$ cat config.mk
export PLATFORM = ihp-sg13g2
export DESIGN_NAME = gate_bist_exerciser_flat
export DESIGN_NICKNAME = d
export VERILOG_FILES = /design/src/rtl/gate_bist_exerciser_if.sv /design/src/rtl/gate_bist_exerciser.sv /design/src/flat_wrapper.sv
export SDC_FILE = /design/constraint.sdc
export NUM_CORES = 1
export LEC_CHECK = 0
export ABC_AREA = 0
export BUFFER_PORTS_ARGS = -buffer_cell sg13g2_buf_2
export CAP_MARGIN = 20
export CORE_AREA = 18 18 81 84
export CTS_BUF_LIST = sg13g2_buf_2 sg13g2_buf_4 sg13g2_buf_8
export CTS_CLUSTER_DIAMETER = 40
export CTS_CLUSTER_SIZE = 5
export DETAILED_ROUTE_END_ITERATION = 7
export DIE_AREA = 0 0 99 102
export PLACE_DENSITY = 0.55
export SLEW_MARGIN = 20
export SYNTH_ARGS = -nofsm -noshare
export SYNTH_HDL_FRONTEND = slang
export SYNTH_SLANG_ARGS = --single-unit
export TNS_END_PERCENT = 30
$ cat constraint.sdc
create_clock -name clk -period 1.24 [get_ports clk]
set_clock_uncertainty 0.05 [all_clocks]
set_input_delay 0 -clock clk [delete_from_list [all_inputs] [get_ports clk]]
set_output_delay 0 -clock clk [all_outputs]
set_load 0.01 [all_outputs]
$ cat src/rtl/gate_bist_exerciser_if.sv
// gate_bist_exerciser_if
// Bundles the run control, the DUT stimulus/response pair and the result
// outputs of gate_bist_exerciser.
//   slave  : the exerciser itself (takes start/dut_out, drives everything else)
//   master : whoever controls a run and provides the gate under test
// Signals:
//   start      run request
//   dut_out    output of the gate under test
//   dut_in     vector driven into the gate under test (N_INPUTS bits)
//   busy       run in progress
//   done       run finished, sticky until the next start or reset
//   pass       done with no mismatches
//   err_count  mismatch count, saturating (ERR_W bits)
//   fail_valid at least one mismatch recorded this run
//   fail_vec   first failing vector (N_INPUTS bits)
interface gate_bist_exerciser_if #(
    parameter int N_INPUTS = 2,
    parameter int ERR_W    = 4
);
    logic                start;
    logic                dut_out;
    logic [N_INPUTS-1:0] dut_in;
    logic                busy;
    logic                done;
    logic                pass;
    logic [ERR_W-1:0]    err_count;
    logic                fail_valid;
    logic [N_INPUTS-1:0] fail_vec;

    modport master (
        output start, dut_out,
        input  dut_in, busy, done, pass, err_count, fail_valid, fail_vec
    );

    modport slave (
        input  start, dut_out,
        output dut_in, busy, done, pass, err_count, fail_valid, fail_vec
    );
endinterface

$ cat src/rtl/gate_bist_exerciser.sv
// gate_bist_exerciser
// On-chip self-test harness for a combinational gate. After start it walks
// every input vector 0 .. 2^N_INPUTS-1 into the gate, holds each vector for
// SETTLE_CYCLES cycles, then samples the gate output for one cycle and
// compares it with TRUTH_TABLE[vector]. Mismatches are counted (saturating)
// and the first failing vector is captured.
// Ports:
//   clk  rising-edge clock
//   rst  asynchronous active-high reset, aborts any run
//   bus  gate_bist_exerciser_if.slave (start, dut_out in; dut_in, busy,
//        done, pass, err_count, fail_valid, fail_vec out)
// Build option:
//   GATE_BIST_STOP_ON_FAIL_EN - when defined the run ends at the first
//   mismatch, leaving the failing vector on dut_in.
module gate_bist_exerciser #(
    parameter int                          N_INPUTS      = 2,
    parameter logic [(1<<N_INPUTS)-1:0]    TRUTH_TABLE   = 4'b1000,
    parameter int                          SETTLE_CYCLES = 1,
    parameter int                          ERR_W         = 4
) (
    input  logic clk,
    input  logic rst,
    gate_bist_exerciser_if.slave bus
);
    // Counter only ever holds SETTLE_CYCLES-1 down to 0.
    localparam int CNT_W = (SETTLE_CYCLES > 1) ? $clog2(SETTLE_CYCLES) : 1;
    localparam logic [CNT_W-1:0]    CNT_RELOAD = CNT_W'(SETTLE_CYCLES - 1);
    localparam logic [N_INPUTS-1:0] LAST_VEC   = '1;
    localparam logic [ERR_W-1:0]    ERR_MAX    = '1;

    typedef enum logic [1:0] {
        ST_IDLE   = 2'd0,
        ST_SETTLE = 2'd1,
        ST_SAMPLE = 2'd2,
        ST_DONE   = 2'd3
    } state_t;

    state_t              state_reg, state_next;
    logic [N_INPUTS-1:0] vec_reg, vec_next;
    logic [CNT_W-1:0]    cnt_reg, cnt_next;
    logic [ERR_W-1:0]    err_reg, err_next;
    logic                fv_reg, fv_next;
    logic [N_INPUTS-1:0] fvec_reg, fvec_next;
    logic                mismatch;

    always_ff @(posedge clk or posedge rst) begin
        if (rst) begin
            state_reg <= ST_IDLE;
            vec_reg   <= '0;
            cnt_reg   <= '0;
            err_reg   <= '0;
            fv_reg    <= 1'b0;
            fvec_reg  <= '0;
        end else begin
            state_reg <= state_next;
            vec_reg   <= vec_next;
            cnt_reg   <= cnt_next;
            err_reg   <= err_next;
            fv_reg    <= fv_next;
            fvec_reg  <= fvec_next;
        end
    end

    always_comb begin
        state_next = state_reg;
        vec_next   = vec_reg;
        cnt_next   = cnt_reg;
        err_next   = err_reg;
        fv_next    = fv_reg;
        fvec_next  = fvec_reg;
        // Only meaningful in SAMPLE; dut_out is don't-care elsewhere.
        mismatch   = (bus.dut_out != TRUTH_TABLE[vec_reg]);

        case (state_reg)
            ST_IDLE, ST_DONE: begin
                if (bus.start) begin
                    state_next = ST_SETTLE;
                    vec_next   = '0;
                    cnt_next   = CNT_RELOAD;
                    err_next   = '0;
                    fv_next    = 1'b0;
                    fvec_next  = '0;
                end
            end
            ST_SETTLE: begin
                if (cnt_reg == '0) begin
                    state_next = ST_SAMPLE;
                end else begin
                    cnt_next = cnt_reg - 1'b1;
                end
            end
            ST_SAMPLE: begin
                if (mismatch) begin
                    if (err_reg != ERR_MAX) begin
                        err_next = err_reg + 1'b1;
                    end
                    if (!fv_reg) begin
                        fv_next   = 1'b1;
                        fvec_next = vec_reg;
                    end
                end
`ifdef GATE_BIST_STOP_ON_FAIL_EN
                if (mismatch || (vec_reg == LAST_VEC)) begin
                    state_next = ST_DONE;
                end else begin
                    state_next = ST_SETTLE;
                    vec_next   = vec_reg + 1'b1;
                    cnt_next   = CNT_RELOAD;
                end
`else
                if (vec_reg == LAST_VEC) begin
                    state_next = ST_DONE;
                end else begin
                    state_next = ST_SETTLE;
                    vec_next   = vec_reg + 1'b1;
                    cnt_next   = CNT_RELOAD;
                end
`endif
            end
            default: state_next = ST_IDLE;
        endcase
    end

    // Status decodes straight from registered state so reset clears them
    // without waiting for a clock.
    assign bus.dut_in     = vec_reg;
    assign bus.busy       = (state_reg == ST_SETTLE) || (state_reg == ST_SAMPLE);
    assign bus.done       = (state_reg == ST_DONE);
    assign bus.pass       = (state_reg == ST_DONE) && (err_reg == '0);
    assign bus.err_count  = err_reg;
    assign bus.fail_valid = fv_reg;
    assign bus.fail_vec   = fvec_reg;
endmodule

$ cat src/flat_wrapper.sv
// flat-port wrapper written by rule: the top's interface ports become plain ports
module gate_bist_exerciser_flat 
#(
    parameter int                          N_INPUTS      = 2,
    parameter logic [(1<<N_INPUTS)-1:0]    TRUTH_TABLE   = 4'b1000,
    parameter int                          SETTLE_CYCLES = 1,
    parameter int                          ERR_W         = 4
)
  (clk, rst, bus_start, bus_dut_out, bus_dut_in, bus_busy, bus_done, bus_pass, bus_err_count, bus_fail_valid, bus_fail_vec);
  gate_bist_exerciser_if #(.N_INPUTS(N_INPUTS), .ERR_W(ERR_W)) bus_i ();
  input  logic clk;
  input  logic rst;
  input wire logic [$bits(bus_i.start)-1:0] bus_start;
  input wire logic [$bits(bus_i.dut_out)-1:0] bus_dut_out;
  output wire logic [$bits(bus_i.dut_in)-1:0] bus_dut_in;
  output wire logic [$bits(bus_i.busy)-1:0] bus_busy;
  output wire logic [$bits(bus_i.done)-1:0] bus_done;
  output wire logic [$bits(bus_i.pass)-1:0] bus_pass;
  output wire logic [$bits(bus_i.err_count)-1:0] bus_err_count;
  output wire logic [$bits(bus_i.fail_valid)-1:0] bus_fail_valid;
  output wire logic [$bits(bus_i.fail_vec)-1:0] bus_fail_vec;
  assign bus_i.start = bus_start;
  assign bus_i.dut_out = bus_dut_out;
  assign bus_dut_in = bus_i.dut_in;
  assign bus_busy = bus_i.busy;
  assign bus_done = bus_i.done;
  assign bus_pass = bus_i.pass;
  assign bus_err_count = bus_i.err_count;
  assign bus_fail_valid = bus_i.fail_valid;
  assign bus_fail_vec = bus_i.fail_vec;
  gate_bist_exerciser #(.N_INPUTS(N_INPUTS), .TRUTH_TABLE(TRUTH_TABLE), .SETTLE_CYCLES(SETTLE_CYCLES), .ERR_W(ERR_W)) u_core (.clk(clk), .rst(rst), .bus(bus_i));
endmodule
==> results of run 1 <==
cell families (layout without fill, tap and decap cells):
| logic type | after synthesis | after routing |
|---|---|---|
| DFF | 11 | 11 |
| and+or+nand+nor | 33 | 33 |
| AOI/OAI and AO/OA | 18 | 18 |
| xor gates and xnor gates | 1 | 1 |
| muxes | 3 | 3 |
| buffers and inverters | 6 | 26 |
worst paths after layout:
check                                                       to  slack, ns  depth (start not counted)
max in group asynchronous  u_core.bus.err_count[1]$_DFFE_PP0P_       0.79                          3
min                           u_core.bus.dut_in[1]$_DFFE_PP0P_       0.05                          4
max                        u_core.bus.err_count[1]$_DFFE_PP0P_       0.16                          4
min in group asynchronous     u_core.bus.dut_in[0]$_DFFE_PP0P_       0.08                          2
max reg2reg                u_core.bus.err_count[1]$_DFFE_PP0P_       0.16                          4
min reg2reg                  u_core.bus.fail_valid$_DFFE_PP0P_       0.26                          2
cell type report:
type | count | share of cell area (%)
flip-flops and latches | 11 | 41.1
repair buffers | 18 | 12.0
inverters | 4 | 1.66
multi-input cells | 55 | 42.7
clock inverters | 1 | 0.416
clock buffers | 3 | 2.08
routing by layer:
metal   vias up  wire length [um]
Metal4        0                19
Metal2      259              1090
Metal1      297                 -
Metal3        4               966
Metal5        -                 0
cells in the final DEF, fill, tap and decap left out, types with 2 or more instances in the layout:
cell type	netlist	final
sg13g2_nand2b_1	4	4
sg13g2_nand2b_2	2	2
sg13g2_inv_1	4	5
sg13g2_mux2_1	3	3
sg13g2_a21o_1	2	2
sg13g2_and2_1	7	7
sg13g2_nand2_1	10	10
sg13g2_buf_1	0	3
sg13g2_nand3_1	3	3
sg13g2_o21ai_1	4	4
sg13g2_a221oi_1	3	3
sg13g2_buf_2	1	18
sg13g2_dfrbpq_1	11	11
sg13g2_a21oi_1	8	8
worst max-delay path, stage by stage, from the launching register on:
cell and delay [ns]:
sg13g2_dfrbpq_1 0.27, sg13g2_nand2_2 0.11, sg13g2_xnor2_1 0.17, sg13g2_a21o_1 0.16, sg13g2_a221oi_1 0.16
power breakdown:
part	switching, mW	total [mW]	internal, mW
sequential	0.101	0.762	0.661
clock	0.0763	0.127	0.0509
combinational	0.240	0.481	0.241
total	0.417	1.37	0.953
==> results.md, run 1 <==
Critical path:
- The biggest fanout along the worst timing path is 7.
- STA classifies the critical path endpoint as a flip-flop.
- The data arrival time of the critical path is about 1.0 ns.
- The most critical setup path has its startpoint at u_core.bus.dut_in[0]$_DFFE_PP0P_.
- The critical path is of the reg -> reg type.
- For the worst setup path, the data required time is 1.21 ns.
- The startpoint of the worst register-to-register path is u_core.bus.dut_in[0]$_DFFE_PP0P_.
- The nature of the critical path startpoint is a flip-flop.

Final layout:
- The register area is 539 um2.
- The number of antenna diodes in the final layout is 0.
- The count of non-filler cells in the finished layout is ~90.
- The layout has 288 filler cells.
- The post-route cell area is 1310 um2.
- Measured on the finished design, the core utilization comes to between 30% and 40%.
- The area of the multi-input gates is 559 um2.
- Relative to the synthesized area, the layout overhead comes to 11.6%.
- The post-route netlist has 23.9% of its cells at a drive strength greater than 1.
- The register with the most flip-flops in the layout has 4 of them.
- At the end of the flow, the number of nets in the layout was 97.

GRT:
- The wire length of the first global-routing pass is 3630 um.
- The global routing stage identified its most utilized layer as Metal2.
- The global-route Metal4 utilization is 0%.
- In the global route stage, Metal3 resource usage came out at 5.02%.
- Entering global routing, the biggest net connects 9 pins.
- The number of global-route vias before repair is 627.
- For this run the aggregate overflow at the end of global routing stands at 0.
- The initial antenna violation count was 0.
- The global-route usage over all layers is roughly 3.3%.
- Global routing consumed, on the Metal2 layer, 8.32% of the routing resources.

Power and ir drop:
- Across the VDD grid, the largest voltage drop is 3.78 mV.
- For this design the static power due to leakage is 170 nW.
- The total power is 1.37 mW.
- The cell area power density is around 1000 nW/um2.

Floorplanning:
- The core region is 4010 um2.
- The die covers a little over 10000 um2.
- After floorplanning, the core was divided into 17 placement rows.
- The I/O pin count is 16.
- The die extent in y is 102 um.
- For this configuration, the core starts out at a cell density of 29.3%.
- Measured along the x axis, the die boundary spans 99 um.
- The well tap count is 0.

STA:
- The final count of pins violating max slew is 0.
- Adding up every negative setup slack in the final design gives 0 ns.
- The number of endpoints with negative hold slack in the final report is 0.
- The final clock period utilization by the worst path is 86.8%.
- Derived from the worst setup path, the maximum achievable clock frequency is 930 MHz.
- On the final layout, the worst hold slack is 0.0460 ns.
- The final count of negative-setup-slack endpoints is 0.
- Once routing completed, OpenROAD measured the worst setup slack at 0.164 ns.
- At the pin with the least slew margin, the transition time is 0.189 ns.
- Setup repair after global routing left no endpoint under its margin.
- The number of max-fanout violations in the final report was 0.
- The relative slew slack is just over 90%.
- For the finished layout, the period the worst path requires is 1.08 ns.

Detailed routing:
- The count of nets left with antenna violations once routing finished came out at 0.
- After detailed routing, the total wire length is around 2100 um.
- The detailed router finished its first iteration with 24 violations.
- The residual DRC count is 0.
- After detailed routing, the average wire length per cell comes to 22.6 um.
- Detailed routing inserted a total of 560 vias.
- The via count normalized by instance count is 6.09.
- The first detailed-routing pass ran for 4 iterations.

Place:
- The HPWL reported at the end of detailed placement is 1660 um.
- The placement-stage worst setup slack is between 0.2 and 0.25 ns.
- The number of cells after detailed placement is 88.
- The count of input and output buffers is 15.
- The weighted congestion reported at the end of routability-driven placement is 0.470.
- In this run the cell area measured after placement is 1280 um2.

Logic synthesis:
- For this run, the leading register cell type out of synthesis is sg13g2_dfrbpq_1.
- The number of synthesized register bits is 11.
- In this run the biggest area consumer among cell types represents 45.9% of the synthesized area.
- The xor and xnor fraction of the mapped netlist area is 1.24%.
- The most common cell in the synthesized netlist is sg13g2_dfrbpq_1.
- The count of synthesis-stage warnings from yosys is 1.
- For this run, the register share of the synthesized area comes to 45.9%.
- In this run the cell area of the synthesized design comes to between 1000 and 1500 um2.
- After synthesis, the mean cell area works out to 16.3 um2.
- Sorting the synthesized cells by how often they occur yields 11 x sg13g2_dfrbpq_1, 10 x sg13g2_nand2_1, 8 x sg13g2_a21oi_1, 7 x sg13g2_and2_1.
- After synthesis, the largest family of logic cells by area is simple AND/OR/NAND/NOR gates.
- By area the synthesized netlist is led by sg13g2_dfrbpq_1 46%, sg13g2_a21oi_1 6.2%, sg13g2_nand2_1 6.2%, sg13g2_and2_1 5.4%, sg13g2_mux2_1 4.6%.
- After synthesis, the netlist uses 23 different library cells.
- The largest total area in the synthesized netlist belongs to sg13g2_dfrbpq_1.
- The total nets after synthesis is 76.
- The compound-gate portion of the synthesized area is 16.1%.
- The mux cell area share after synthesis is 4.64%.
- The simple-gate area share of the yosys netlist is 25.7%.
- Synthesis produced 72 cells.

Clock tree:
- The number of buffers inserted by hold repair at cts is 0.
- The register clock-pin slew on the reported worst setup and hold paths is ~0.07 ns.
- In this run the number of H-tree levels came out at 1.
- The longest clock path from root to sink contains 2 buffers.
- TritonCTS built the clock tree.
- The number of gates given a new drive strength after cts is 0.
- In this run the clock root is driven by a sg13g2_buf_2.
- The number of clock sinks is 11.
- Post-CTS timing repair inserted 0 buffers for setup.
- For the worst-skew pair, the clock arrives at the later sink with an insertion delay of 0.17 ns.
- In this run, CTS created clock tree buffers numbering 3.

Flow run:
- Across the run, the number of max-cap violations was 0.

Min path:
- The startpoint of the tightest hold check path is bus_start.
- The tightest min-delay check is of the in -> reg type.

Run status:
- The run finished with clean final reports.
Power figures use the tool's default switching activity.
==> run 2: changes to the inputs <==
--- a/config.mk
+++ b/config.mk
@@ -9,4 +9,6 @@
 export BUFFER_PORTS_ARGS = -buffer_cell sg13g2_buf_2
 export CAP_MARGIN = 20
+export CELL_PAD_IN_SITES_DETAIL_PLACEMENT = 2
+export CELL_PAD_IN_SITES_GLOBAL_PLACEMENT = 2
 export CORE_AREA = 18 18 81 84
 export CTS_BUF_LIST = sg13g2_buf_2 sg13g2_buf_4 sg13g2_buf_8
@@ -15,5 +17,5 @@
 export DETAILED_ROUTE_END_ITERATION = 7
 export DIE_AREA = 0 0 99 102
-export PLACE_DENSITY = 0.55
+export PLACE_DENSITY = 0.76
 export SLEW_MARGIN = 20
 export SYNTH_ARGS = -nofsm -noshare
--- a/constraint.sdc
+++ b/constraint.sdc
@@ -3,3 +3,3 @@
 set_input_delay 0 -clock clk [delete_from_list [all_inputs] [get_ports clk]]
 set_output_delay 0 -clock clk [all_outputs]
-set_load 0.01 [all_outputs]
+set_load 0.02 [all_outputs]
==> run 2 against run 1 <==
  * Utilization unchanged
  * Critical path type unchanged
  * Total power up 5.5%
  * First-iteration DRC count up 25%
  * Maximum frequency up 0.11%
  * Clock power about the same
  * Global-route usage up 0.48 points
  * Routed wire length up 17%
  * Combinational power up 14%
==> results.md, run 2 (synthesized netlist as in run 1, its figures left out) <==
Critical path:
- STA puts the critical path data arrival time at approximately 1.1 ns.
- The worst register-to-register path begins at u_core.bus.dut_in[0]$_DFFE_PP0P_.
- For the worst setup path, the data required time is 1.25 ns.
- Among all stages on the critical path, the largest delay is contributed by sg13g2_dfrbpq_1.
- Along the worst path, the maximum fanout reaches 7.
- The delay of the slowest critical-path stage is 0.27 ns.
- In this run the register-to-register setup slack is ~0.17 ns.
- The category of the critical setup timing path is reg -> reg.
- The critical path endpoint category is a flip-flop.
- The nature of the critical path startpoint is a flip-flop.
- For the worst flop-to-flop path, the logic depth is 4.
- The signal on the critical path passes through nand2_2, xnor2_1, nand3_1, mux2_1.
- The critical register-to-register path endpoint is u_core.bus.fail_vec[1]$_DFFE_PP0P_.

Final layout:
- The number of antenna diodes in the final layout is 0.
- Cells fill 32.7% of the core in the end.
- Cells with a size suffix above 1 make up 23.9% of the layout.
- The library cell used most frequently in the layout, excluding fill and tap cells, is sg13g2_buf_2.
- From synthesis to final layout, the design area changed by 11.6%.
- The top cell types in the final layout, fill and taps aside, are 18 x sg13g2_buf_2, 11 x sg13g2_dfrbpq_1, 10 x sg13g2_nand2_1.
- The number of nets in the layout is 97.
- The finished layout holds 92 standard cells, fillers aside.
- The final-layout fill cell count is 311.
- The finished cells cover 1310 um2.
- The flip-flop count of the largest register, all copies and words added is 4.
- Registers take 539 um2.
- Summing all multi-input logic gate instances after layout gives 559 um2.

GRT:
- The largest net degree at the start of global routing is 9.
- The number of global-route vias before repair was 628.
- The wire length of the first global-routing pass is about 4100 um.
- For this run, the total global-route usage over all layers was measured as 3.73%.
- The initial antenna violation count was 0.
- The leftover overflow at the end of global routing is 0.

Clock tree:
- TritonCTS built the clock tree.
- In this run the clock root is driven by a sg13g2_buf_2.
- CTS built an H-tree with a depth of 1.
- The number of setup buffers added after CTS is 0.
- The number of gates given a new drive strength after cts is 0.
- Clock-pin slew was measured on the worst setup and hold paths at 0.07 ns.
- For this design, the sink count on the clock tree is 11.
- The later pin in the worst-skew pair is clocked with a latency of between 0.15 and 0.2 ns.
- Clock tree synthesis inserted a total of 3 buffers.
- The maximum number of buffers from clock root to sink is 2.
- The number of buffers inserted by hold repair at cts is 0.

Detailed routing:
- The residual DRC count is 0.
- Summed over all nets, wire length on Metal3 after detailed routing comes to 1050 um.
- Detailed routing placed a total of 29 um of wire on Metal4.
- Summing over every cut layer, the via total after detailed routing is 559.
- The detail-routed net length per standard cell is around 26 um.
- The via count normalized by instance count is 6.08.
- The routed length on Metal2 is 1350 um.
- The final layout contains routed wiring with a total length of 2420 um.
- The first-iteration detailed-routing DRC count is 30.
- The post-route antenna net violation count is 0.
- For this run, the detailed router's first-pass iteration total came to 4.

STA:
- The final count of pins violating max slew came to 0.
- The slew of the pin with the lowest slew margin is 0.231 ns.
- Setup repair after global routing left no endpoint under its margin.
- The number of endpoints with negative hold slack in the final report was 0.
- The setup TNS is 0 ns.
- The number of max-fanout violations in the final report is 0.
- The final critical path time including I/O delays and setup is 1.07 ns.
- The final count of negative-setup-slack endpoints is 0.
- The achievable frequency is 931 MHz.
- The worst path uses just under 90% of the clock period.
- Measured against its own limit, the worst slew margin works out to approximately nine tenths.

Place:
- The weighted congestion reported at the end of routability-driven placement is 0.490.
- After legalization and detailed placement, the total HPWL measured 1950 um.
- The number of placed instances, taps included, is 88.
- After detailed placement, the total cell area comes to around 1300 um2.
- The count of input and output buffers is 15.

Power and ir drop:
- The design draws 1.45 mW.
- The cell area power density is 1100 nW/um2.
- The analysis attributes to cell leakage a power of 166 nW.
- The maximum VDD drop is 5.13 mV.

Run status:
- The flow ran to the end, and the final reports show no timing, DRC or antenna violations.

Floorplanning:
- After floorplanning, the core was sized to cover 4010 um2.
- The floorplan step defined a die boundary enclosing 10100 um2.
- The number of placement rows is 17.
- The I/O pin count is 16.
- The horizontal die dimension is 99 um.
- The well tap count is 0.
- The die extent in y is 102 um.
- The initial core utilization is between 20% and 30%.

Min path:
- The worst hold path belongs to the class in -> async.

Flow run:
- The max capacitance violation total is 0.
[run 2: cell counts in the layout (fill, tap and decap cells not counted)]
Identical to the previous run, type by type.
[run 2: routing by layer]
layer / share of wire, % / vias to the layer above / track usage (%)
Metal1: - / 295 / -
Metal2: 56 / 258 / 10.1
Metal3: 43 / 6 / 5.31
Metal4: 1.2 / 0 / 0
Metal5: 0 / - / 0
[run 2: layout make-up]
class	count	share of cell area, %
sequential	11	41.1
multi-input combinational	55	42.7
clock inverter	1	0.416
inverter	4	1.66
clock buffer	3	2.08
timing repair buffer	18	12.0
[run 2: how the worst max path moves through the flow]
stage | start | endpoint | slack (ns) | cells after the start
after detailed placement | u_core.bus.dut_in[0]$_DFFE_PP0P_ | u_core.bus.fail_vec[1]$_DFFE_PP0P_ | 0.19 | 4
after global placement | u_core.state_reg[0]$_DFFE_PP0P_ | u_core.bus.err_count[1]$_DFFE_PP0P_ | 0.22 | 4
after CTS | u_core.bus.dut_in[0]$_DFFE_PP0P_ | u_core.bus.fail_vec[1]$_DFFE_PP0P_ | 0.16 | 4
after floorplan | u_core.bus.dut_in[0]$_DFFE_PP0P_ | u_core.bus.fail_vec[0]$_DFFE_PP0P_ | 0.24 | 4
after global routing | u_core.bus.dut_in[0]$_DFFE_PP0P_ | u_core.bus.fail_vec[1]$_DFFE_PP0P_ | 0.05 | 4
final | u_core.bus.dut_in[0]$_DFFE_PP0P_ | u_core.bus.fail_vec[1]$_DFFE_PP0P_ | 0.17 | 4
[run 2: where the power goes]
part / total [mW] / switching [mW] / internal (mW)
Clock: 0.126 / 0.0754 / 0.0508
Combinational: 0.549 / 0.307 / 0.243
Sequential: 0.771 / 0.109 / 0.661
[run 2: worst max-delay path: cells and delay by family (launching register included)]
family,cells,cell delay (ns)
XOR/XNOR,1,0.19
AND/OR/NAND/NOR,2,0.29
flip-flops,1,0.27
multiplexers,1,0.16
[run 2: metrics by stage]
stage,setup WS (ns),hold WS (ns)
floorplan,0.239,0.0902
global placement,0.224,0.208
detailed placement,0.187,0.209
CTS,0.164,0.0451
global route,0.0525,0.0468
finish,0.165,0.0397
==> run 3: changes to the inputs <==
CTS_CLUSTER_DIAMETER = unset   (was 40)
REMOVE_ABC_BUFFERS = 1   (was unset)
clock period = 1 ns   (was 1.24 ns; I/O delays follow)
==> run 3 against run 2 <==
  * Highest routed layer unchanged
  * Final cell count grew 9.8%
  * Utilization increased by 2.1 points
  * First-iteration DRC count shrank 57%
  * Die area unchanged
==> results.md, run 3 (synthesized netlist as in run 1, its figures left out) <==
Floorplanning:
- The area of the die is approximately 10000 um2.
- The initial core utilization is 29.3%.
- The core footprint is roughly 4000 um2.
- In this run the core area contains 17 standard-cell rows.
- In this run the horizontal extent of the chip is around 99 um.
- In this run the count of I/O pins placed on the die edge is 16.
- The flow inserted 0 tap cells.
- In this run the vertical extent of the chip is 102 um.

Clock tree:
- The cell sitting at the root of the clock tree is a sg13g2_buf_2.
- The number of clock sinks is 11.
- The register clock-pin slew on the reported worst setup and hold paths is about 0.070 ns.
- The number of H-tree levels is 1.
- The clock passes through at most 2 buffers.
- Clock tree synthesis inserted a total of 3 buffers.
- The clock network latency to the later pin of the worst-skew pair is 0.17 ns.
- The CTS tree is done.

Place:
- The count of input and output buffers is 15.
- The weighted congestion reported at the end of routability-driven placement is 0.504.
- The HPWL reported at the end of detailed placement is 1970 um.
- Summing all placed instances gives a cell area of approximately 1300 um2.

Detailed routing:
- The detailed router finished its first iteration with 13 violations.
- The detailed router placed slightly below 600 vias in this run.
- The residual DRC count is 0.
- The via count normalized by instance count is 5.81.
- The final wirelength is between 2000 and 3000 um.
- The first detailed-routing pass took 4 iterations.
- The post-route antenna net violation count is 0.
- After detailed routing, the average wire length per cell comes to 25.1 um.

STA:
- The number of max-fanout violations in the final report is 0.
- The final critical path time including I/O delays and setup is 0.933 ns.
- The slew of the pin with the lowest slew margin is 0.156 ns.
- The number of endpoints with negative hold slack in the final report is 0.
- The setup TNS is 0 ns.
- Derived from the worst setup path, the maximum achievable clock frequency is 1070 MHz.
- The final count of negative-setup-slack endpoints is 0.
- The final count of pins violating max slew was 0.
- Setup repair after global routing could not meet its margin everywhere.
- The final clock period utilization by the worst path is 93.3%.
- The worst pin sits at a relative slew slack of 93.8%.

Critical path:
- The biggest fanout along the worst timing path is 4.
- The nature of the critical path startpoint is a flip-flop.
- The startpoint identified for the worst register-to-register timing path is u_core.bus.dut_in[1]$_DFFE_PP0P_.
- The worst setup path startpoint is u_core.bus.dut_in[1]$_DFFE_PP0P_.
- STA puts the critical path data arrival time at around 0.95 ns.
- The timing endpoint of the critical path is u_core.bus.fail_vec[1]$_DFFE_PP0P_.
- For flop-to-flop paths, the worst setup slack is 0.07 ns.
- The setup path with the least slack is of type reg -> reg.
- The worst path required time is 1.01 ns.
- The length in cells of the worst reg-to-reg path is 4.
- The worst register-to-register path ends at u_core.bus.fail_vec[1]$_DFFE_PP0P_.
- The critical path endpoint category is a flip-flop.

Final layout:
- The fraction of final layout cells with drive strength greater than 1 is 30.7%.
- 0 antenna diodes ended up in the layout.
- The flip-flop count of the largest register, all copies and words added is 4.
- The number of nets in the layout is around 110.
- From synthesis to final layout, the design area changed by 18.7%.
- Leaving out fill and tap cells, the most frequent cell in the layout is sg13g2_buf_2.
- The library cells used most frequently in the layout, excluding fill and tap cells, are 22 x sg13g2_buf_2, 9 x sg13g2_nand2_1, 8 x sg13g2_a21oi_1, 8 x sg13g2_buf_1.
- Summing all non-filler instances in the final layout gives an area of 1390 um2.

Power and ir drop:
- For this design the static power due to leakage is 165 nW.
- The net switching share of the total power is 33.5%.
- The maximum VDD drop is 8.80 mV.
- The internal power of the cells totals 1.25 mW.
- Registers are responsible for 49.4% of the overall power.
- The net load switching power is 0.630 mW.
- The clock share of power is under 10%.
- Per report_power, the combinational group accounts for 42.1% of the total.
- Dividing total power by cell area gives a power density of 1350 nW/um2.

Min path:
- The number of stages on the worst hold path is 4.
- The type of the tightest min-delay check is in -> reg.

GRT:
- The wire length of the first global-routing pass is 4130 um.
- The global-route usage over all layers is 3.81%.
- Entering global routing, the biggest net connects 9 pins.
- The leftover overflow at the end of global routing is 0.
- The initial antenna violation count came to 0.
- The number of global-route vias before repair is 660.

Run status:
- The run finished with clean final reports.

Flow run:
- Max-cap violations in this run came to 0.
==> run 3: cell count changes in the layout (fill, tap and decap cells not counted), sizes merged <==
cell and change:
buf +9
==> run 3: power by group through the flow <==
stage	logic (mW)	registers, mW	clock network (mW)
floorplan	0.356	1.02	0
global placement	0.740	0.925	0
detailed placement	0.760	0.932	0
CTS	0.759	0.923	0.164
global route	0.886	0.954	0.190
finish	0.793	0.930	0.162
==> run 3: what timing repair did <==
| item | CTS | global route |
|---|---|---|
| setup buffers | 0 | 4 |
| endpoints found under the setup margin | 0 | 9 |
| hold buffers | 0 | 0 |
| resized for setup | 0 | 8 |
==> run 3: worst max-delay path, stage by stage (launching register included) <==
cell             delay, ns
sg13g2_dfrbpq_2       0.21
sg13g2_nand2_2        0.10
sg13g2_xnor2_1        0.14
sg13g2_nand3_1        0.16
sg13g2_mux2_1         0.16
==> run 3: how the worst min path moves through the flow <==
stage,from,endpoint
6_report,bus_start,u_core.bus.dut_in[1]$_DFFE_PP0P_
5_1_grt,bus_start,u_core.bus.dut_in[1]$_DFFE_PP0P_
4_1_cts,bus_start,u_core.bus.dut_in[1]$_DFFE_PP0P_
3_5_place_dp,u_core.bus.fail_vec[1]$_DFFE_PP0P_,bus_fail_vec[1]
3_3_place_gp,u_core.bus.fail_valid$_DFFE_PP0P_,bus_fail_valid
2_1_floorplan,bus_start,u_core.bus.dut_in[1]$_DFFE_PP0P_
==> run 3: metal layers <==
layer | up-vias | global-route usage, % | routed length [um]
Metal1 | 313 | - | -
Metal2 | 269 | 10.1 | 1380
Metal3 | 5 | 5.61 | 1130
Metal4 | 0 | 0 | 23
Metal5 | - | 0 | 0
==> run 3: final cells by class <==
| cell class | instances | area [um2] |
|---|---|---|
| Inverter | 4 | 21.8 |
| Clock inverter | 1 | 5.44 |
| Timing Repair Buffer | 27 | 230 |
| Multi-Input combinational cell | 55 | 562 |
| Sequential cell | 11 | 546 |
| Fill cell | 299 | 2620 |
| Clock buffer | 3 | 27.2 |
==> run 3: per-stage QoR <==
stage                     worst slack, ns  hold slack [ns]  cells  total power [mW]  utilization, %
after floorplan                 -0.000722           0.0902     70              1.38               -
after global placement              0.101            0.206     93              1.67            32.8
after detailed placement           0.0467            0.211     93              1.69            32.8
after CTS                          0.0156           0.0481     97              1.85            33.6
after global routing              -0.0234           0.0404    101              2.03            34.8
final                              0.0674           0.0493    101              1.88            34.8
